**src/rtl/dice_roller_multi.sv**
```systemverilog
// -----------------------------------------------------------------------------
// dice_roller_multi
//
// Multi-die roller for the electronic craps game. NUM_DICE face counters run
// continuously off a divided tick and are chained like an odometer: die0 steps
// on every tick, and each higher die steps only when every die below it sits on
// FACES. A rising edge on roll_req starts a tumble of ROLL_TICKS ticks. On the
// last tick the live faces (before that tick's advance) are latched, summed and
// reported.
//
// Ports
//   clk_in        system clock
//   reset         asynchronous, active-high reset
//   enable        low freezes divider, dice and FSM (done still clears)
//   roll_req      player request; a rising edge starts a roll
//   clk_out       divided clock, toggles on every tick
//   dice_live     live counter faces, die0 in the LSBs
//   dice_out      latched result faces, die0 in the LSBs
//   sum           arithmetic sum of the latched faces
//   doubles       result_valid and all latched faces equal
//   result_valid  a result has been latched since reset
//   busy          roll in progress
//   done          one-cycle pulse when a result is latched
// -----------------------------------------------------------------------------
module dice_roller_multi #(
  parameter int DIV        = 500,
  parameter int NUM_DICE   = 2,
  parameter int FACES      = 6,
  parameter int FACE_W     = 3,
  parameter int SUM_W      = 4,
  parameter int ROLL_TICKS = 16,
  parameter int CNT_W      = 9
) (
  input  logic                       clk_in,
  input  logic                       reset,
  input  logic                       enable,
  input  logic                       roll_req,
  output logic                       clk_out,
  output logic [NUM_DICE*FACE_W-1:0] dice_live,
  output logic [NUM_DICE*FACE_W-1:0] dice_out,
  output logic [SUM_W-1:0]           sum,
  output logic                       doubles,
  output logic                       result_valid,
  output logic                       busy,
  output logic                       done
);

  // Tumble counter only needs to reach ROLL_TICKS-1.
  localparam int TC_W = (ROLL_TICKS > 1) ? $clog2(ROLL_TICKS) : 1;

  localparam logic [CNT_W-1:0]  DIV_C    = CNT_W'(DIV);
  localparam logic [FACE_W-1:0] FACE_MAX = FACE_W'(FACES);
  localparam logic [FACE_W-1:0] FACE_MIN = FACE_W'(1);
  localparam logic [TC_W-1:0]   TC_LAST  = TC_W'(ROLL_TICKS - 1);
  localparam logic [SUM_W-1:0]  SUM_RST  = SUM_W'(NUM_DICE);

  typedef enum logic {
    IDLE,
    ROLLING
  } state_t;

  // ---------------------------------------------------------------------------
  // Tick divider
  // ---------------------------------------------------------------------------
  logic [CNT_W-1:0] count_reg;
  logic             clk_out_reg;
  logic             tick;

  // tick already carries enable, so everything gated by tick freezes with it.
  assign tick = enable && (count_reg == DIV_C);

  always_ff @(posedge clk_in or posedge reset) begin
    if (reset) begin
      count_reg   <= '0;
      clk_out_reg <= 1'b0;
    end else if (tick) begin
      count_reg   <= '0;
      clk_out_reg <= ~clk_out_reg;
    end else if (enable && (count_reg < DIV_C)) begin
      count_reg   <= count_reg + CNT_W'(1);
    end
  end

  assign clk_out = clk_out_reg;

  // ---------------------------------------------------------------------------
  // Odometer-chained face counters
  // ---------------------------------------------------------------------------
  logic [FACE_W-1:0]   face_reg [NUM_DICE];
  logic [NUM_DICE-1:0] step_en;

  genvar gi;
  generate
    for (gi = 0; gi < NUM_DICE; gi++) begin : g_die
      // A die steps on the tick only if every lower die is at FACES, which
      // makes the whole bank wrap from all-FACES to all-1 in one tick.
      if (gi == 0) begin : g_first
        assign step_en[gi] = tick;
      end else begin : g_chain
        assign step_en[gi] = step_en[gi-1] && (face_reg[gi-1] == FACE_MAX);
      end

      always_ff @(posedge clk_in or posedge reset) begin
        if (reset) begin
          face_reg[gi] <= FACE_MIN;
        end else if (step_en[gi]) begin
          if (face_reg[gi] == FACE_MAX) begin
            face_reg[gi] <= FACE_MIN;
          end else begin
            face_reg[gi] <= face_reg[gi] + FACE_W'(1);
          end
        end
      end

      assign dice_live[gi*FACE_W +: FACE_W] = face_reg[gi];
    end
  endgenerate

  // ---------------------------------------------------------------------------
  // Request edge detection
  // ---------------------------------------------------------------------------
  logic roll_req_q;
  logic req_edge;

  always_ff @(posedge clk_in or posedge reset) begin
    if (reset) begin
      roll_req_q <= 1'b0;
    end else if (enable) begin
      roll_req_q <= roll_req;
    end
  end

  // While frozen the history does not move, so no edge may be taken either.
  assign req_edge = enable && roll_req && !roll_req_q;

  // ---------------------------------------------------------------------------
  // Roll FSM
  // ---------------------------------------------------------------------------
  state_t          state_reg;
  state_t          state_next;
  logic [TC_W-1:0] tumble_reg;
  logic [TC_W-1:0] tumble_next;
  logic            latch_fire;

  always_ff @(posedge clk_in or posedge reset) begin
    if (reset) begin
      state_reg  <= IDLE;
      tumble_reg <= '0;
    end else begin
      state_reg  <= state_next;
      tumble_reg <= tumble_next;
    end
  end

  always_comb begin
    state_next  = state_reg;
    tumble_next = tumble_reg;
    latch_fire  = 1'b0;
    case (state_reg)
      IDLE: begin
        // A tick coinciding with the accepting edge is deliberately not
        // counted: the tumble count starts from zero in ROLLING.
        if (req_edge) begin
          state_next  = ROLLING;
          tumble_next = '0;
        end
      end
      ROLLING: begin
        if (tick) begin
          if (tumble_reg == TC_LAST) begin
            latch_fire  = 1'b1;
            state_next  = IDLE;
            tumble_next = '0;
          end else begin
            tumble_next = tumble_reg + TC_W'(1);
          end
        end
      end
      default: begin
        state_next  = IDLE;
        tumble_next = '0;
      end
    endcase
  end

  assign busy = (state_reg == ROLLING);

  // ---------------------------------------------------------------------------
  // Result latch
  // ---------------------------------------------------------------------------
  logic [FACE_W-1:0] out_reg [NUM_DICE];
  logic [SUM_W-1:0]  live_sum;
  logic [SUM_W-1:0]  sum_reg;
  logic              result_valid_reg;
  logic              done_reg;

  // Sum of the faces as they stand before the current tick's advance.
  always_comb begin
    live_sum = '0;
    for (int i = 0; i < NUM_DICE; i++) begin
      live_sum = live_sum + SUM_W'(face_reg[i]);
    end
  end

  generate
    for (gi = 0; gi < NUM_DICE; gi++) begin : g_out
      always_ff @(posedge clk_in or posedge reset) begin
        if (reset) begin
          out_reg[gi] <= FACE_MIN;
        end else if (latch_fire) begin
          out_reg[gi] <= face_reg[gi];
        end
      end

      assign dice_out[gi*FACE_W +: FACE_W] = out_reg[gi];
    end
  endgenerate

  always_ff @(posedge clk_in or posedge reset) begin
    if (reset) begin
      sum_reg          <= SUM_RST;
      result_valid_reg <= 1'b0;
      done_reg         <= 1'b0;
    end else begin
      // latch_fire requires a tick, hence enable; done therefore also clears
      // while the block is frozen.
      done_reg <= latch_fire;
      if (latch_fire) begin
        sum_reg          <= live_sum;
        result_valid_reg <= 1'b1;
      end
    end
  end

  assign sum          = sum_reg;
  assign result_valid = result_valid_reg;
  assign done         = done_reg;

  // ---------------------------------------------------------------------------
  // Doubles: every latched face matches die0
  // ---------------------------------------------------------------------------
  logic [NUM_DICE-1:0] match;

  generate
    for (gi = 0; gi < NUM_DICE; gi++) begin : g_match
      assign match[gi] = (out_reg[gi] == out_reg[0]);
    end
  endgenerate

  assign doubles = result_valid_reg && (&match);

endmodule

```
**config.mk**
```make
export PLATFORM = ihp-sg13g2
export DESIGN_NAME = dice_roller_multi
export DESIGN_NICKNAME = d
export VERILOG_FILES = /design/src/rtl/dice_roller_multi.sv
export SDC_FILE = /design/constraint.sdc
export NUM_CORES = 1
export LEC_CHECK = 0
export BUFFER_PORTS_ARGS = -buffer_cell sg13g2_buf_1
export CAP_MARGIN = 40
export CORE_UTILIZATION = 56
export DETAILED_ROUTE_END_ITERATION = 16
export PLACE_DENSITY = 0.8
export SETUP_SLACK_MARGIN = 0.15
export SYNTH_ARGS = -nofsm -noshare
export SYNTH_HDL_FRONTEND = slang
export SYNTH_SLANG_ARGS = --single-unit
```
**constraint.sdc**
```tcl
create_clock -name clk_in -period 1.6 [get_ports clk_in]
set_clock_uncertainty 0.05 [all_clocks]
set_input_delay 0.4 -clock clk_in [delete_from_list [all_inputs] [get_ports clk_in]]
set_output_delay 0.4 -clock clk_in [all_outputs]
set_load 0.01 [all_outputs]
```
**ihp-sg13g2_excerpts/config.mk**
```make
# From ihp-sg13g2/config.mk (excerpt)
# The design's config.mk overrides what is set with ?=.
export DONT_USE_CELLS += \
sg13g2_lgcp_1 \
sg13g2_sighold \
sg13g2_slgcp_1 \
sg13g2_dfrbp_2
export IO_PLACER_V ?= Metal2
export IO_PLACER_H ?= Metal3
export CORE_MARGIN ?= 17.5
export PLACE_DENSITY ?= 0.65
export MIN_ROUTING_LAYER    ?= Metal2
export MAX_ROUTING_LAYER    ?= Metal5
```
**ihp-sg13g2_excerpts/tech.lef**
```lef
# From ihp-sg13g2/lef/sg13g2_tech.lef (excerpt)
LAYER Metal2
  TYPE ROUTING ;
  DIRECTION VERTICAL ;
  PITCH 0.48 ;
  WIDTH 0.20 ;
END Metal2
LAYER Metal3
  TYPE ROUTING ;
  DIRECTION HORIZONTAL ;
  PITCH 0.42 ;
  WIDTH 0.20 ;
END Metal3
LAYER Metal4
  TYPE ROUTING ;
  DIRECTION VERTICAL ;
  PITCH 0.48 ;
  WIDTH 0.20 ;
END Metal4
LAYER Metal5
  TYPE ROUTING ;
  DIRECTION HORIZONTAL ;
  PITCH 0.42 ;
  WIDTH 0.20 ;
END Metal5
# From ihp-sg13g2/lef/sg13g2_stdcell.lef (excerpt)
SITE CoreSite
  CLASS CORE ;
  SIZE 0.48 BY 3.78 ;
END CoreSite
```
**ihp-sg13g2_excerpts/setRC.tcl**
```tcl
# From ihp-sg13g2/setRC.tcl (excerpt)
# Resistance in kohm and capacitance in pF, per um of wire. Final timing uses extracted values instead.
set_layer_rc -layer Metal2 -resistance 2.53519E-03 -capacitance 1.69121E-04
set_layer_rc -layer Metal3 -resistance 1.54329E-03 -capacitance 1.82832E-04
set_layer_rc -layer Metal4 -resistance 6.31424E-04 -capacitance 1.66454E-04
set_layer_rc -layer Metal5 -resistance 6.84051E-04 -capacitance 8.57431E-05
set_wire_rc -signal -resistance 2.07259E-03 -capacitance 1.73072E-04
set_wire_rc -clock -resistance 2.48603E-03 -capacitance 1.44812E-04
```
**ihp-sg13g2_excerpts/cells.lib**
```liberty
/* Parts of the Liberty data used for synthesis and timing (excerpt, values as in the source).
   Cells: for some kinds of gate, the type with the most total area after synthesis of run 1. It
   also covers part of the worst setup path after synthesis of run 1. Some of that path's arcs have
   their delay table, with only the index points near the path's slews and loads. Where several
   tables fit an arc's edges, the slowest sets its delay; tables that set no delay on this path are
   left out. The other tables are samples, cut to their first index points. Everything else is left
   out. */
/* ihp-sg13g2/lib/sg13g2_stdcell_typ_1p20V_25C.lib */
library (sg13g2_stdcell_typ_1p20V_25C) {
  delay_model : table_lookup;
  capacitive_load_unit (1,pf);
  leakage_power_unit : "1pW";
  time_unit : "1ns";
  voltage_unit : "1V";
  input_threshold_pct_fall : 50;
  input_threshold_pct_rise : 50;
  nom_temperature : 25;
  nom_voltage : 1.2;
  output_threshold_pct_fall : 50;
  output_threshold_pct_rise : 50;
  slew_lower_threshold_pct_fall : 20;
  slew_lower_threshold_pct_rise : 20;
  slew_upper_threshold_pct_fall : 80;
  slew_upper_threshold_pct_rise : 80;
  operating_conditions (sg13g2_stdcell_typ_1p20V_25C) {
    process : 1;
    temperature : 25;
    voltage : 1.2;
  }
  power_lut_template (POWER_7x7ds1) {
    variable_1 : input_transition_time;
    variable_2 : total_output_net_capacitance;
  }
  lu_table_template (TIMING_DELAY_7x7ds1) {
    variable_1 : input_net_transition;
    variable_2 : total_output_net_capacitance;
  }
  power_lut_template (passive_POWER_7x1ds1) {
    variable_1 : input_transition_time;
  }
  cell (sg13g2_a21oi_1) {
    area : 9.072;
    cell_leakage_power : 114.477;
    pin (Y) {
      direction : "output";
      function : "!((A1*A2)+B1)";
    }
    pin (A1) {
      direction : "input";
      capacitance : 0.00301392;
    }
    pin (A2) {
      direction : "input";
      capacitance : 0.00304949;
    }
    pin (B1) {
      direction : "input";
      capacitance : 0.00287829;
    }
  }
  cell (sg13g2_buf_4) {
    area : 14.5152;
    pin (X) {
      direction : "output";
      function : "A";
      timing () {
        related_pin : "A";
        timing_sense : positive_unate;
        timing_type : combinational;
        cell_fall (TIMING_DELAY_7x7ds1) {
          index_1 ("0.0186, 0.0966, 0.174, 0.3294");
          index_2 ("0.001, 0.0936, 0.156");
          values ( \
            "0.0624446, 0.126646, 0.162059", \
            "0.0998451, 0.165055, 0.200625", \
            "0.124525, 0.191821, 0.227359", \
            "0.159644, 0.231784, 0.267445" \
          );
        }
      }
    }
    pin (A) {
      direction : "input";
      capacitance : 0.00370215;
    }
  }
  cell (sg13g2_dfrbpq_1) {
    area : 48.9888;
    cell_leakage_power : 510.516;
    pin (Q) {
      direction : "output";
      function : "IQ";
    }
    pin (CLK) {
      direction : "input";
      capacitance : 0.00276968;
      internal_power () {
        rise_power (passive_POWER_7x1ds1) {
          index_1 ("0.0186, 0.0966");
          values ( \
            "0.0110468, 0.0106605" \
          );
        }
      }
    }
    pin (D) {
      direction : "input";
      capacitance : 0.00141962;
    }
    pin (RESET_B) {
      direction : "input";
      capacitance : 0.00508666;
    }
    ff (IQ,IQN) {
      clear : "RESET_B'";
      clocked_on : "CLK";
      next_state : "D";
    }
  }
  cell (sg13g2_mux2_1) {
    area : 18.144;
    cell_leakage_power : 246.339;
    pin (X) {
      direction : "output";
      function : "(!S*A0)+(S*A1)";
      timing () {
        related_pin : "S";
        timing_sense : negative_unate;
        timing_type : combinational;
        when : "(A0 * !A1)";
        cell_rise (TIMING_DELAY_7x7ds1) {
          index_1 ("0.0186, 0.0966");
          index_2 ("0.001, 0.0234, 0.039");
          values ( \
            "0.115562, 0.184804, 0.228487", \
            "0.148863, 0.218209, 0.261906" \
          );
        }
      }
      internal_power () {
        related_pin : "S";
        rise_power (POWER_7x7ds1) {
          index_1 ("0.0186, 0.0966, 0.174");
          index_2 ("0.001, 0.0234");
          values ( \
            "0.00907677, 0.00945737", \
            "0.00898543, 0.00934673", \
            "0.00895423, 0.00924473" \
          );
        }
      }
    }
    pin (A0) {
      direction : "input";
      capacitance : 0.00278055;
    }
    pin (A1) {
      direction : "input";
      capacitance : 0.00288461;
    }
    pin (S) {
      direction : "input";
      capacitance : 0.00505031;
    }
  }
  cell (sg13g2_nand2_1) {
    area : 7.2576;
    pin (Y) {
      direction : "output";
      function : "!(A*B)";
      timing () {
        related_pin : "A";
        timing_sense : negative_unate;
        timing_type : combinational;
        cell_fall (TIMING_DELAY_7x7ds1) {
          index_1 ("0.0186, 0.0966");
          index_2 ("0.001, 0.0234");
          values ( \
            "0.0301493, 0.124142", \
            "0.0529312, 0.165599" \
          );
        }
      }
    }
    pin (A) {
      direction : "input";
      capacitance : 0.00288593;
    }
    pin (B) {
      direction : "input";
      capacitance : 0.00297812;
    }
  }
  cell (sg13g2_nand3_1) {
    area : 9.072;
    pin (Y) {
      direction : "output";
      function : "!(A*B*C)";
      timing () {
        related_pin : "C";
        timing_sense : negative_unate;
        timing_type : combinational;
        cell_fall (TIMING_DELAY_7x7ds1) {
          index_1 ("0.174, 0.3294");
          index_2 ("0.001, 0.0234");
          values ( \
            "0.099889, 0.250183", \
            "0.123249, 0.295429" \
          );
        }
      }
    }
    pin (A) {
      direction : "input";
      capacitance : 0.00287977;
    }
    pin (B) {
      direction : "input";
      capacitance : 0.00300949;
    }
    pin (C) {
      direction : "input";
      capacitance : 0.00297917;
    }
  }
  cell (sg13g2_nor4_2) {
    area : 21.7728;
    pin (Y) {
      direction : "output";
      function : "!(A+B+C+D)";
      timing () {
        related_pin : "B";
        timing_sense : negative_unate;
        timing_type : combinational;
        cell_rise (TIMING_DELAY_7x7ds1) {
          index_1 ("0.0186, 0.0966");
          index_2 ("0.001, 0.0468");
          values ( \
            "0.106402, 0.381209", \
            "0.131772, 0.407908" \
          );
        }
      }
    }
    pin (A) {
      direction : "input";
      capacitance : 0.00575888;
    }
    pin (B) {
      direction : "input";
      capacitance : 0.00571716;
    }
    pin (C) {
      direction : "input";
      capacitance : 0.00567206;
    }
    pin (D) {
      direction : "input";
      capacitance : 0.00553397;
    }
  }
  cell (sg13g2_xnor2_1) {
    area : 14.5152;
    cell_leakage_power : 194.767;
    pin (Y) {
      direction : "output";
      function : "!(A^B)";
    }
    pin (A) {
      direction : "input";
      capacitance : 0.00562179;
    }
    pin (B) {
      direction : "input";
      capacitance : 0.00508831;
    }
  }
}
```
# Word level (Yosys, flattened, before mapping)
# Cells that the tools add are included.
# W data, S select, Z words.
totals:
  out_inout_bits: 21
  ramBits: 0
  latch_bits: 0
  register_bits: 34
  elab_cells: 51
  inputBits: 4
  n_memories: 0
  mem_bits_ro: 0
op_classes:
  magnitude_cmp: 1
  n_addsub: 5
  multipliers: 0
  mux: 15
  shifts: 0
  n_reduce_logical: 9
  eq_ne: 7
  bitwise: 2
  div: 0
ops:
  columns: ["operator", "n"]
  rows:
  - ["$mux W9", 2]
  - ["$mux W4", 3]
  - ["$add A9 B1 Y9 const B", 1]
  - ["$eq A9 B9 Y1 const B", 1]
  - ["$lt A9 B9 Y1 const B", 1]
  - ["$pmux W4 S2", 1]
  - ["$add A3 B1 Y3 const B", 2]
  - ["$eq A3 B3 Y1 const B", 2]
  - ["$logic_and A1 B1 Y1", 6]
  - ["$mux W1", 6]
  - ["$mux W3", 2]
  - ["$add A3 B3 Y4", 1]
  - ["$add A4 B1 Y4 const B", 1]
  - ["$eq A4 B4 Y1 const B", 1]
  - ["$ne A2 B2 Y1 const B", 2]
  - ["$eq A3 B3 Y1", 1]
  - ["$not A1 Y1", 2]
  - ["$pmux W1 S2", 1]
  - ["$reduce_and A2 Y1", 1]
  - ["$reduce_bool A2 Y1", 1]
  - ["$logic_not A1 Y1", 1]

# Longest topological paths before layout
# Gate-level depths: netlist of run 1.
depth:
  word_depth: 4
  ltp_mapped: 5
  ltp_nobuf: 4

# Worst setup path after synthesis of run 1
# Ideal clock, no wire load.
synth_timing:
  kind: "input to register"
  start: "input enable"
  end: "register out_reg (netlist bit dice_out[4])"
  path_buffers: 1
  required_time_ns: 1.432
  setup_slack_ns: 0.338
  path_stages: 5
  arrival_time_ns: 1.094
  setup_time_ns: 0.118
  path_cell_list: "nand2_1 nor4_2 nand3_1 buf_4 mux2_1"
synth_via:
  elab_chain_cells: 3
synth_rtl:
  columns: ["element", "line", "text"]
  rows:
  - ["start: declaration", "36", "input logic enable,"]
  - ["$logic_and A1 B1 Y1", "70", "assign tick = enable && (count_reg == DIV_C);"]
  - ["$mux W1", "169", "if (tick) begin"]
  - ["$mux W1", "159", "case (state_reg)"]
  - ["end signal: indexed assignment", "211", "out_reg[gi] <= face_reg[gi];"]
  - ["end: declaration", "191", "logic [FACE_W-1:0] out_reg [NUM_DICE];"]
# Every way passes these cells.
# A chain may end at the register's enable or synchronous reset.

# Worst setup path in the final report of run 1
layout_timing:
  start: "register count_reg[4]"
  end: "register tumble_reg[3]"
layout_via:
  elab_chain_cells: 4
layout_rtl:
  columns: ["element", "line", "text"]
  rows:
  - ["start: declaration", "65", "logic [CNT_W-1:0] count_reg;"]
  - ["start signal: assignment", "80", "count_reg <= count_reg + CNT_W'(1);"]
  - ["$eq A9 B9 Y1", "70", null]
  - ["$logic_and A1 B1 Y1", "70", null]
  - ["$ne A2 B2 Y1 (no line)", null, null]
  - ["$reduce_and A2 Y1 (no line)", null, null]
  - ["end signal: assignment", "151", "tumble_reg <= tumble_next;"]
  - ["end: declaration", "141", "logic [TC_W-1:0] tumble_reg;"]
# Every way passes these cells.

# The excerpt's cells in the synthesized netlist of run 1
synth_cell_usage:
  columns: ["lib_cell", "n", "total_area_um2"]
  rows:
  - ["dfrbpq_1", 34, 1665.6]
  - ["mux2_1", 15, 272.2]
  - ["xnor2_1", 9, 130.6]
  - ["a21oi_1", 12, 108.9]
  - ["nand3_1", 8, 72.6]
  - ["nand2_1", 8, 58.1]
  - ["nor4_2", 1, 21.8]
  - ["buf_4", 1, 14.5]
  - ["types not in the excerpt (20)", 77, 729.4]
  - ["all cells", 165, 3073.6]

# Slew, load and delay along the worst setup path after synthesis of run 1
# Ideal clock, no wire load.
synth_path_start:
  kind: "input to register"
  input_arrival_ns: 0.4000
synth_arcs:
  columns: ["lib_cell", "pins", "edges", "input_transition_ns", "fanout", "load_pF", "arc_delay_ns"]
  rows:
  - ["nand2_1", "A->Y", "rise->fall", 0.0000, 3, 0.0110, 0.0647]
  - ["nor4_2", "B->Y", "fall->rise", 0.0761, 5, 0.0145, 0.2066]
  - ["nand3_1", "C->Y", "rise->fall", 0.1953, 2, 0.0086, 0.1548]
  - ["buf_4", "A->X", "fall->fall", 0.1067, 10, 0.0479, 0.1363]
  - ["mux2_1", "S->X", "fall->rise", 0.0526, 1, 0.0014, 0.1314]
synth_path_end:
  arrival_time_ns: 1.0936
  required_time_ns: 1.4315
  setup_slack_ns: 0.3379

==> results of run 1 <==
## synthesized netlist by cell type
cell type / number
a21o_1: 5
a21oi_1: 12
a221oi_1: 1
a22oi_1: 1
and2_1: 5
and3_1: 1
and4_1: 3
buf_1: 3
buf_2: 1
buf_4: 1
dfrbpq_1: 34
inv_1: 12
mux2_1: 15
nand2_1: 8
nand2b_1: 3
nand3_1: 8
nand3b_1: 1
nand4_1: 6
nor2_1: 8
nor2b_1: 2
nor3_1: 3
nor4_1: 2
nor4_2: 1
o21ai_1: 10
or2_1: 4
or3_1: 1
xnor2_1: 9
xor2_1: 5
## worst max-delay path: stages (launching register included)
cell,delay [ps]
dfrbpq_1,230
nand3_1,150
buf_1,140
nor4_1,360
a21oi_1,150
a21o_1,130
## layout make-up
cell class | instances | area share
clock buffers | 9 | 0.0376
clock inverters | 6 | 0.00939
inverters | 12 | 0.0188
multi-input cells | 114 | 0.373
flip-flops and latches | 34 | 0.479
repair buffers | 39 | 0.0819
## how the worst max path moves through the flow
stage / end / cells past startpoint / slack, ps
after floorplan: dice_out[4] / 5 / 340
after global placement: dice_out[2] / 6 / 180
after detailed placement: sum[3] / 6 / 140
after CTS: sum[3] / 5 / 210
after global routing: sum[3] / 5 / 190
final: tumble_reg[3] / 5 / 280
## logic make-up after synthesis
logic type                share of synthesized area
muxes                                        0.0885
AOI/OAI and AO/OA                            0.0938
xor gates and xnor gates                     0.0661
DFF                                           0.542
buffers and inverters                        0.0360
and+or+nand+nor                               0.174
## cell usage in the layout (no fill, tap or decap)
master / instances
or3_1: 1
and4_1: 3
nor4_1: 2
xnor2_1: 9
nand3_1: 8
xor2_1: 5
and3_1: 1
and2_1: 5
dfrbpq_1: 34
a22oi_1: 1
nand3b_1: 1
inv_1: 18
o21ai_1: 10
or2_1: 4
buf_1: 38
nand2_1: 8
nor3_1: 3
a221oi_1: 1
nand4_1: 6
a21oi_1: 12
nor4_2: 1
nand2b_1: 3
a21o_1: 5
mux2_1: 15
buf_4: 9
buf_2: 1
nor2_1: 8
nor2b_1: 2
## routing by layer
| metal | share of wire | wire, um | up-vias | GRT usage |
|---|---|---|---|---|
| Metal1 | - | - | 695 | - |
| Metal2 | 0.56 | 2770 | 595 | 0.170 |
| Metal4 | 0.031 | 152 | 0 | 0 |
| Metal5 | 0 | 0 | - | 0 |
| Metal3 | 0.41 | 2060 | 37 | 0.0900 |
## repair_timing
item | CTS | global route
endpoints found under the setup margin | 0 | 8
hold buffers | 0 | 0
setup buffers | 0 | 1
## through the flow
step / util / setup WS, ps / hold WS, ps
2_1_floorplan: - / 338 / 222
3_3_place_gp: 0.627 / 181 / 222
3_5_place_dp: 0.627 / 136 / 221
4_1_cts: 0.658 / 213 / 240
5_1_grt: 0.659 / 185 / 257
6_report: 0.659 / 280 / 235
## power by group through the flow
stage / Clock (mW) / Sequential [mW] / Combinational (mW)
global placement: 0 / 1.33 / 0.157
detailed placement: 0 / 1.34 / 0.163
floorplan: 0 / 1.32 / 0.128
finish: 0.421 / 1.33 / 0.167
global route: 0.464 / 1.34 / 0.190
CTS: 0.429 / 1.33 / 0.168
==> flow_metrics.env, run 1 <==
export IMPL_slew_headroom=0.841
export IMPL_gp_congestion=0.492
export IMPL_power_mw=1.92
export IMPL_portBuffers=24
export IMPL_syn_instance_count=165
export IMPL_grt_setup_unrepaired="false"
export IMPL_layout_cells_non_filler=214
export IMPL_power_density_nw_per_um2=552
export IMPL_drive_above_1_share=0.0514
export IMPL_p_comb_frac=0.087
export IMPL_dpl_instance_area_um2=3310
export IMPL_clkPwrFrac=0.219
export IMPL_yosysTopAreaCellShare=0.542
export IMPL_tritoncts="built"
export IMPL_synth_top_area_cell="dfrbpq_1"
export IMPL_required_ps=1650
export IMPL_tap_cells=0
export IMPL_criticalPathCategory="register to register"
export IMPL_outcome="complete, no violations"
export IMPL_drc=0
export IMPL_start_util=0.583
export IMPL_reg2reg_from="count_reg[4]"
export IMPL_r2r_end="tumble_reg[3]"
export IMPL_hold_violations=0
export IMPL_diodes=0
export IMPL_synth_avg_cell_area_um2=18.6
export IMPL_fin_area_um2=3480
export IMPL_placed_cells=198
export IMPL_nFillCells=263
export IMPL_max_vdd_ir_drop_v=0.00311
export IMPL_die_h_um=109
export IMPL_path_clk_slew_ps=40
export IMPL_clkLatencyLatePin_ps=220
export IMPL_start_kind="register"
export IMPL_yosysWarnings=1
export IMPL_syn_area_um2=3070
export IMPL_critical_path_endpoint_type="register"
export IMPL_worstPathArrival_ps=1370
export IMPL_worst_pin_slew_ps=400
export IMPL_leakage_nw=128
export IMPL_num_vias=1327
export IMPL_ys_types=28
export IMPL_cts_sinks=34
export IMPL_grt_pass1_vias=1356
export IMPL_area_growth_pct=13.1
export IMPL_grt_pass1_wl_um=8290
export IMPL_dp_hpwl_um=3760
export IMPL_fp_dieArea_um2=11900
export IMPL_hold_depth=1
export IMPL_antenna_found_initial=0
export IMPL_p_int_mw=1.56
export IMPL_root_buffer="buf_4"
export IMPL_cts_made_buffers=9
export IMPL_fin_crit_sh=0.825
export IMPL_final_max_slew_viol_count=0
export IMPL_fmax_mhz=758
export IMPL_pin_count=25
export IMPL_rows=19
export IMPL_drt_iter0_drc=59
export IMPL_ys_seq_area_frac=0.542
export IMPL_die_w_um=109
export IMPL_cap_viol_max_count=0
export IMPL_finalNetCount=214
export IMPL_ctsLongestPathBuffers=2
export IMPL_cts_resized=0
export IMPL_p_sw_uw=362
export IMPL_hold_class="register to register"
export IMPL_r2r_worst_path_cells=5
export IMPL_avgRoutedWirePerCell_um=23.3
export IMPL_drt_first_pass_iters=4
export IMPL_synthesis_nets=169
export IMPL_setup_violations=0
export IMPL_coreArea_um2=5270
export IMPL_min_from="clk_out"
export IMPL_synth_seq_cells=34
export IMPL_overflow=0
export IMPL_holdPathEnd="clk_out"
export IMPL_netlist_top_cells_area="dfrbpq_1 (54%), mux2_1 (8.9%), xnor2_1 (4.3%), a21oi_1 (3.5%), o21ai_1 (3.0%)"
export IMPL_largest_reg_flops=9
export IMPL_drv_fanout=0
export IMPL_fin_tns_setup_ps=0
export IMPL_seq_area_um2=1670
export IMPL_critPathMaxFanout=5
export IMPL_reg2reg_slack_ps=280
export IMPL_grt_max_degree=9
export IMPL_switching_share=0.189
export IMPL_drt_total_wl_um=4980
export IMPL_layout_min_cycle_time_ps=1320
export IMPL_ant_nets=0
export IMPL_seqPwrFrac=0.694
export IMPL_track_usage=0.0623
export IMPL_viasPerCell=6.20
export IMPL_startpoint="count_reg[4]"
export IMPL_cts_htree_levels=3
export IMPL_multiInputGateArea_um2=1300
Power figures use the tool's default switching activity.
==> inputs of run 2 (changes only) <==
--- a/config.mk
+++ b/config.mk
@@ -5,11 +5,12 @@
 export SDC_FILE = /design/constraint.sdc
 export NUM_CORES = 1
 export LEC_CHECK = 0
+export ABC_AREA = 1
 export BUFFER_PORTS_ARGS = -buffer_cell sg13g2_buf_1
 export CAP_MARGIN = 40
-export CORE_UTILIZATION = 56
+export CORE_UTILIZATION = 51
 export DETAILED_ROUTE_END_ITERATION = 16
-export PLACE_DENSITY = 0.8
+export PLACE_DENSITY = 0.76
 export SETUP_SLACK_MARGIN = 0.15
 export SYNTH_ARGS = -nofsm -noshare
 export SYNTH_HDL_FRONTEND = slang
==> constraint.sdc (replaced) <==
create_clock -name clk_in -period 1.21 [get_ports clk_in]
set_clock_uncertainty 0.05 [all_clocks]
set_input_delay 0.3025 -clock clk_in [delete_from_list [all_inputs] [get_ports clk_in]]
set_output_delay 0.3025 -clock clk_in [all_outputs]
set_load 0.01 [all_outputs]
==> run 2 against run 1 <==
  * Synthesized area up 4.1%
  * Die area grew 9.6%
  * Final cell count up 35%
  * Register-to-register slack worse by 120 ps
  * Clock power up 31%
  * Total power is 46% higher
  * Largest cell class unchanged
  * Non-clock buffer count rose by 23
  * Via count is 16% higher
  * First-iteration DRC count is 22% higher
  * Synthesized cell count up 30%
==> flow_metrics.env, run 2 <==
export IMPL_outcome="complete, no violations"
export IMPL_yosysTopAreaCellShare=0.520
export IMPL_max_vdd_ir_drop_v=0.00753
export IMPL_num_vias=1539
export IMPL_synth_avg_cell_area_um2=14.9
export IMPL_reg2reg_from="count_reg[6]"
export IMPL_p_int_mw=2.22
export IMPL_avgRoutedWirePerCell_um=18.4
export IMPL_fin_crit_sh=0.927
export IMPL_required_ps=860
export IMPL_cap_viol_max_count=0
export IMPL_clkLatencyLatePin_ps=220
export IMPL_portBuffers=24
export IMPL_drv_fanout=0
export IMPL_viasPerCell=5.34
export IMPL_grt_pass1_vias=1495
export IMPL_pin_count=25
export IMPL_slowest_delay_ps=190
export IMPL_area_growth_pct=27.0
export IMPL_path_clk_slew_ps=40
export IMPL_yosysWarnings=1
export IMPL_fmax_mhz=892
export IMPL_drive_above_1_share=0.295
export IMPL_layout_cells_non_filler=288
export IMPL_grt_pass1_wl_um=8280
export IMPL_path_cells="xor2_1 -> nor4_2 -> buf_2"
export IMPL_p_sw_uw=592
export IMPL_startpoint="dice_out[4]"
export IMPL_track_usage=0.0576
export IMPL_cp_slowest_cell="dfrbpq_2"
export IMPL_fp_dieArea_um2=13000
export IMPL_cts_sinks=34
export IMPL_diodes=0
export IMPL_drt_iter0_drc=72
export IMPL_layout_min_cycle_time_ps=1120
export IMPL_coreArea_um2=5950
export IMPL_synth_top_area_cell="dfrbpq_1"
export IMPL_worst_pin_slew_ps=205
export IMPL_netlist_top_cells_area="dfrbpq_1 (52%), nand2_1 (15%), nand3_1 (4.3%), nor2_1 (4.1%), o21ai_1 (3.1%)"
export IMPL_min_from="roll_req"
export IMPL_whs_ps=204
export IMPL_tritoncts="built"
export IMPL_syn_area_um2=3200
export IMPL_clkPwrFrac=0.197
export IMPL_post_synth_top_count_cell="nand2_1"
export IMPL_root_buffer="buf_4"
export IMPL_seq_area_um2=1690
export IMPL_synth_seq_cells=34
export IMPL_switching_share=0.211
export IMPL_setup_violations=0
export IMPL_dp_hpwl_um=3660
export IMPL_critical_path_endpoint_type="output pin"
export IMPL_drt_first_pass_iters=4
export IMPL_die_w_um=114
export IMPL_worstPathArrival_ps=770
export IMPL_layout_common_cells="buf_1 (49), nand2_1 (40), nand2_2 (32)"
export IMPL_hold_class="input pin to register"
export IMPL_gp_congestion=0.454
export IMPL_criticalPathCategory="register to output pin"
export IMPL_ctsLongestPathBuffers=2
export IMPL_largest_reg_flops=9
export IMPL_ant_nets=0
export IMPL_ys_flop_type="dfrbpq_1"
export IMPL_cts_made_buffers=9
export IMPL_synthTopCellsByCount="nand2_1 (67), dfrbpq_1 (34), inv_1 (18), nor2_1 (18), nand3_1 (15)"
export IMPL_final_max_slew_viol_count=0
export IMPL_final_common_cell="buf_1"
export IMPL_start_kind="register"
export IMPL_ys_seq_area_frac=0.520
export IMPL_ys_types=23
export IMPL_fin_tns_setup_ps=0
export IMPL_drc=0
export IMPL_drt_total_wl_um=5300
export IMPL_grt_setup_unrepaired="true"
export IMPL_finalNetCount=288
export IMPL_start_util=0.538
export IMPL_placed_cells=253
export IMPL_antenna_found_initial=0
export IMPL_hold_buffers=0
export IMPL_p_comb_frac=0.149
export IMPL_slew_headroom=0.918
export IMPL_nFillCells=286
export IMPL_synthesis_nets=219
export IMPL_seqPwrFrac=0.654
export IMPL_syn_instance_count=215
export IMPL_cts_htree_levels=3
export IMPL_critPathMaxFanout=3
export IMPL_grt_max_degree=9
export IMPL_tap_cells=0
export IMPL_hold_violations=0
export IMPL_die_h_um=114
export IMPL_overflow=0
export IMPL_multiInputGateArea_um2=1520
export IMPL_rows=20
export IMPL_power_density_nw_per_um2=691
export IMPL_leakage_nw=143
## run 2: cell types whose count changed in the layout (fill, tap and decap cells not counted), moves of 11 or more
| cell | delta |
|---|---|
| dfrbpq_2 | +14 |
| dfrbpq_1 | -14 |
| nand2_1 | +32 |
| buf_1 | +11 |
| mux2_1 | -15 |
| nand2_2 | +32 |
## run 2: cell type report
| type | instances | area share |
|---|---|---|
| multi-input cells | 158 | 0.374 |
| flip-flops and latches | 34 | 0.416 |
| clock inverters | 6 | 0.00804 |
| inverters | 19 | 0.0277 |
| repair buffers | 62 | 0.142 |
| clock buffers | 9 | 0.0321 |
## run 2: what timing repair did
action                                  CTS  global route
endpoints found under the setup margin   23            32
gates resized for setup                   7            56
setup buffers                             7            13
pin swaps                                 4            17
## run 2: path summary, 6_finish.rpt
kind	depth (start not counted)	endpoint	slack (ps)
worst min-delay path	3	roll_req_q	200
worst max-delay path	3	doubles	90
worst max register to register	7	dice_out[1]	160
worst min register to register	1	clk_out	240
min in group asynchronous	2	dice_out[3]	290
max in group asynchronous	3	sum[3]	550
## run 2: power groups by stage
stage                     Sequential, mW  Clock, mW  Combinational (mW)
after global placement              1.82          0               0.315
after global routing                1.85      0.617               0.465
after floorplan                     1.81          0               0.248
after CTS                           1.81      0.564               0.342
final                               1.84      0.553               0.419
after detailed placement            1.83          0               0.325
## run 2: critical path: cells and delay by family, from the launching register on
family / cells / cell delay (ps)
flip-flops: 1 / 190
XOR/XNOR: 1 / 110
buffers and inverters: 1 / 110
AND/OR/NAND/NOR: 1 / 140
## run 2: kinds of logic after synthesis
kind of cell / count (synthesis) / share of synthesized area
xor+xnor: 11 / 0.0499
flops: 34 / 0.520
buf+inv: 23 / 0.0465
simple gates: 127 / 0.327
compound gates: 20 / 0.0567
## run 2: routing by layer
metal / vias to the layer above / global-route usage / wire length [um] / part of all wire
Metal1: 862 / - / - / -
Metal4: 0 / 0 / 53 / 0.010
Metal2: 660 / 0.151 / 3080 / 0.58
Metal3: 17 / 0.0873 / 2170 / 0.41
Metal5: - / 0 / 0 / 0
## run 2: stage by stage
step / power, mW / worst slack [ps] / utilization / instance area [um^2]
global placement: 2.14 / 24.3 / 0.587 / 3490
finish: 2.81 / 88.9 / 0.683 / 4060
global route: 2.93 / 18.8 / 0.683 / 4060
floorplan: 2.06 / 175 / - / 3200
CTS: 2.72 / 57.4 / 0.627 / 3730
detailed placement: 2.15 / 29.8 / 0.587 / 3490
==> inputs of run 3 (changes only) <==
--- a/config.mk
+++ b/config.mk
@@ -8,6 +8,7 @@
 export ABC_AREA = 1
 export BUFFER_PORTS_ARGS = -buffer_cell sg13g2_buf_1
 export CAP_MARGIN = 40
+export CORE_ASPECT_RATIO = 1.5
 export CORE_UTILIZATION = 51
 export DETAILED_ROUTE_END_ITERATION = 16
 export PLACE_DENSITY = 0.76
==> run 3 against run 2 <==
  * Maximum frequency grew 0.87%
  * Sequential power is essentially flat
  * Combinational power shrank 3%
  * Largest power group unchanged
  * Critical endpoint unchanged
  * Sequential cell count is the same
  * Critical path type unchanged
  * Register-to-register slack lost 50 ps
  * Non-clock buffer count grew 9
  * First-iteration DRC count grew 39%
  * Highest routed layer unchanged
  * Final cell count grew 3.1%
==> flow_metrics.env, run 3 (synthesis gave the netlist of run 2 again) <==
export IMPL_largest_reg_flops=9
export IMPL_p_comb_frac=0.146
export IMPL_r2r_worst_path_cells=9
export IMPL_grt_pass1_wl_um=8930
export IMPL_power_density_nw_per_um2=681
export IMPL_viasPerCell=5.38
export IMPL_max_vdd_ir_drop_v=0.00714
export IMPL_worst_pin_slew_ps=211
export IMPL_grt_pass1_vias=1506
export IMPL_hold_class="input pin to register"
export IMPL_coreArea_um2=6080
export IMPL_fin_tns_setup_ps=0
export IMPL_cts_htree_levels=3
export IMPL_critPathMaxFanout=2
export IMPL_gr_usage_metal3=0.0794
export IMPL_die_h_um=132
export IMPL_criticalPathCategory="register to output pin"
export IMPL_grt_use_metal2=0.179
export IMPL_clkLatencyLatePin_ps=220
export IMPL_grt_busiest_layer="Metal2"
export IMPL_layout_common_cells="buf_1 (58), nand2_1 (37), nand2_2 (35)"
export IMPL_path_clk_slew_ps=40
export IMPL_diodes=0
export IMPL_critical_path_endpoint_type="output pin"
export IMPL_root_buffer="buf_4"
export IMPL_drc=0
export IMPL_hold_depth=3
export IMPL_overflow=0
export IMPL_cap_viol_max_count=0
export IMPL_slew_headroom=0.916
export IMPL_drive_above_1_share=0.283
export IMPL_cts_sinks=34
export IMPL_dp_hpwl_um=4010
export IMPL_p_sw_uw=591
export IMPL_cts_made_buffers=9
export IMPL_finalNetCount=297
export IMPL_grt_setup_unrepaired="true"
export IMPL_fp_dieArea_um2=13200
export IMPL_utilization=0.675
export IMPL_p_int_mw=2.20
export IMPL_tritoncts="built"
export IMPL_drt_iter0_drc=100
export IMPL_required_ps=860
export IMPL_grt_max_degree=9
export IMPL_die_w_um=99.7
export IMPL_start_util=0.527
export IMPL_start_kind="register"
export IMPL_pin_count=25
export IMPL_final_common_cell="buf_1"
export IMPL_tap_cells=0
export IMPL_num_vias=1598
export IMPL_final_max_slew_viol_count=0
export IMPL_fmax_mhz=900
export IMPL_antenna_found_initial=0
export IMPL_seqPwrFrac=0.656
export IMPL_outcome="complete, no violations"
export IMPL_fin_crit_sh=0.919
export IMPL_portBuffers=24
export IMPL_area_growth_pct=28.2
export IMPL_track_usage=0.0622
export IMPL_hold_violations=0
export IMPL_rows=25
export IMPL_hold_buffers=0
export IMPL_worstPathArrival_ps=760
export IMPL_gp_congestion=0.467
export IMPL_drv_fanout=0
export IMPL_setup_violations=0
export IMPL_switching_share=0.212
export IMPL_avgRoutedWirePerCell_um=19.9
export IMPL_leakage_nw=145
export IMPL_ctsLongestPathBuffers=2
export IMPL_grtUsagemetal4=0.000714
export IMPL_drt_first_pass_iters=4
export IMPL_ant_nets=0
export IMPL_layout_min_cycle_time_ps=1110
export IMPL_drt_total_wl_um=5910
export IMPL_clkPwrFrac=0.198
==> run 3: changes by cell type in the layout (fill, tap and decap cells not counted), moves of 2 or more <==
cell | before | now
nand2_1 | 40 | 37
buf_1 | 49 | 58
dfrbpq_1 | 20 | 22
buf_2 | 4 | 6
nand2_2 | 32 | 35
a21oi_2 | 2 | 0
dfrbpq_2 | 14 | 12
a21oi_1 | 7 | 9
==> run 3: layout make-up <==
cell class	count	area [um^2]
clock buffers	9	131
clock inverters	6	32.7
fillers	321	1970
inverters	19	114
multi-input cells	158	1520
flip-flops and latches	34	1690
repair buffers	71	622
==> run 3: worst paths after layout <==
check / from / endpoint / slack [ps]
min: roll_req / roll_req_q / 220
min in group asynchronous: reset / sum[0] / 310
max reg2reg: count_reg[3] / dice_out[2] / 110
max: dice_out[4] / doubles / 100
min reg2reg: sum[0] / sum[0] / 250
max in group asynchronous: reset / dice_out[2] / 510
==> run 3: repair_timing <==
action	CTS	global route
endpoints found under the setup margin	22	32
gates resized for setup	13	48
hold endpoints to repair	0	0
pin swaps	10	16
setup buffers	10	17
==> run 3: worst max-delay path: stages, from the launching register on <==
cell and delay [ps]:
dfrbpq_2 190, xor2_1 110, nor4_2 140, buf_2 110
==> run 3: metrics by stage <==
step	hold WS [ps]	setup slack [ps]	power, mW	std cells	area, um^2
4_1_cts	220	89.2	2.71	280	3790
3_3_place_gp	224	8.56	2.14	255	3490
5_1_grt	224	20.9	2.92	297	4100
3_5_place_dp	232	-2.71	2.15	255	3490
2_1_floorplan	221	175	2.06	215	3200
6_report	224	98.6	2.79	297	4100
==> run 3: metal layers <==
metal	routed length, um	share of wire
Metal2	3670	0.62
Metal5	0	0
Metal3	2050	0.35
Metal4	186	0.031
==> run 3: power groups by stage <==
stage,clock (mW),combinational [mW],sequential [mW]
after floorplan,0,0.248,1.81
after global placement,0,0.313,1.83
after detailed placement,0,0.321,1.83
after CTS,0.564,0.336,1.81
after global routing,0.613,0.459,1.85
final,0.555,0.408,1.83
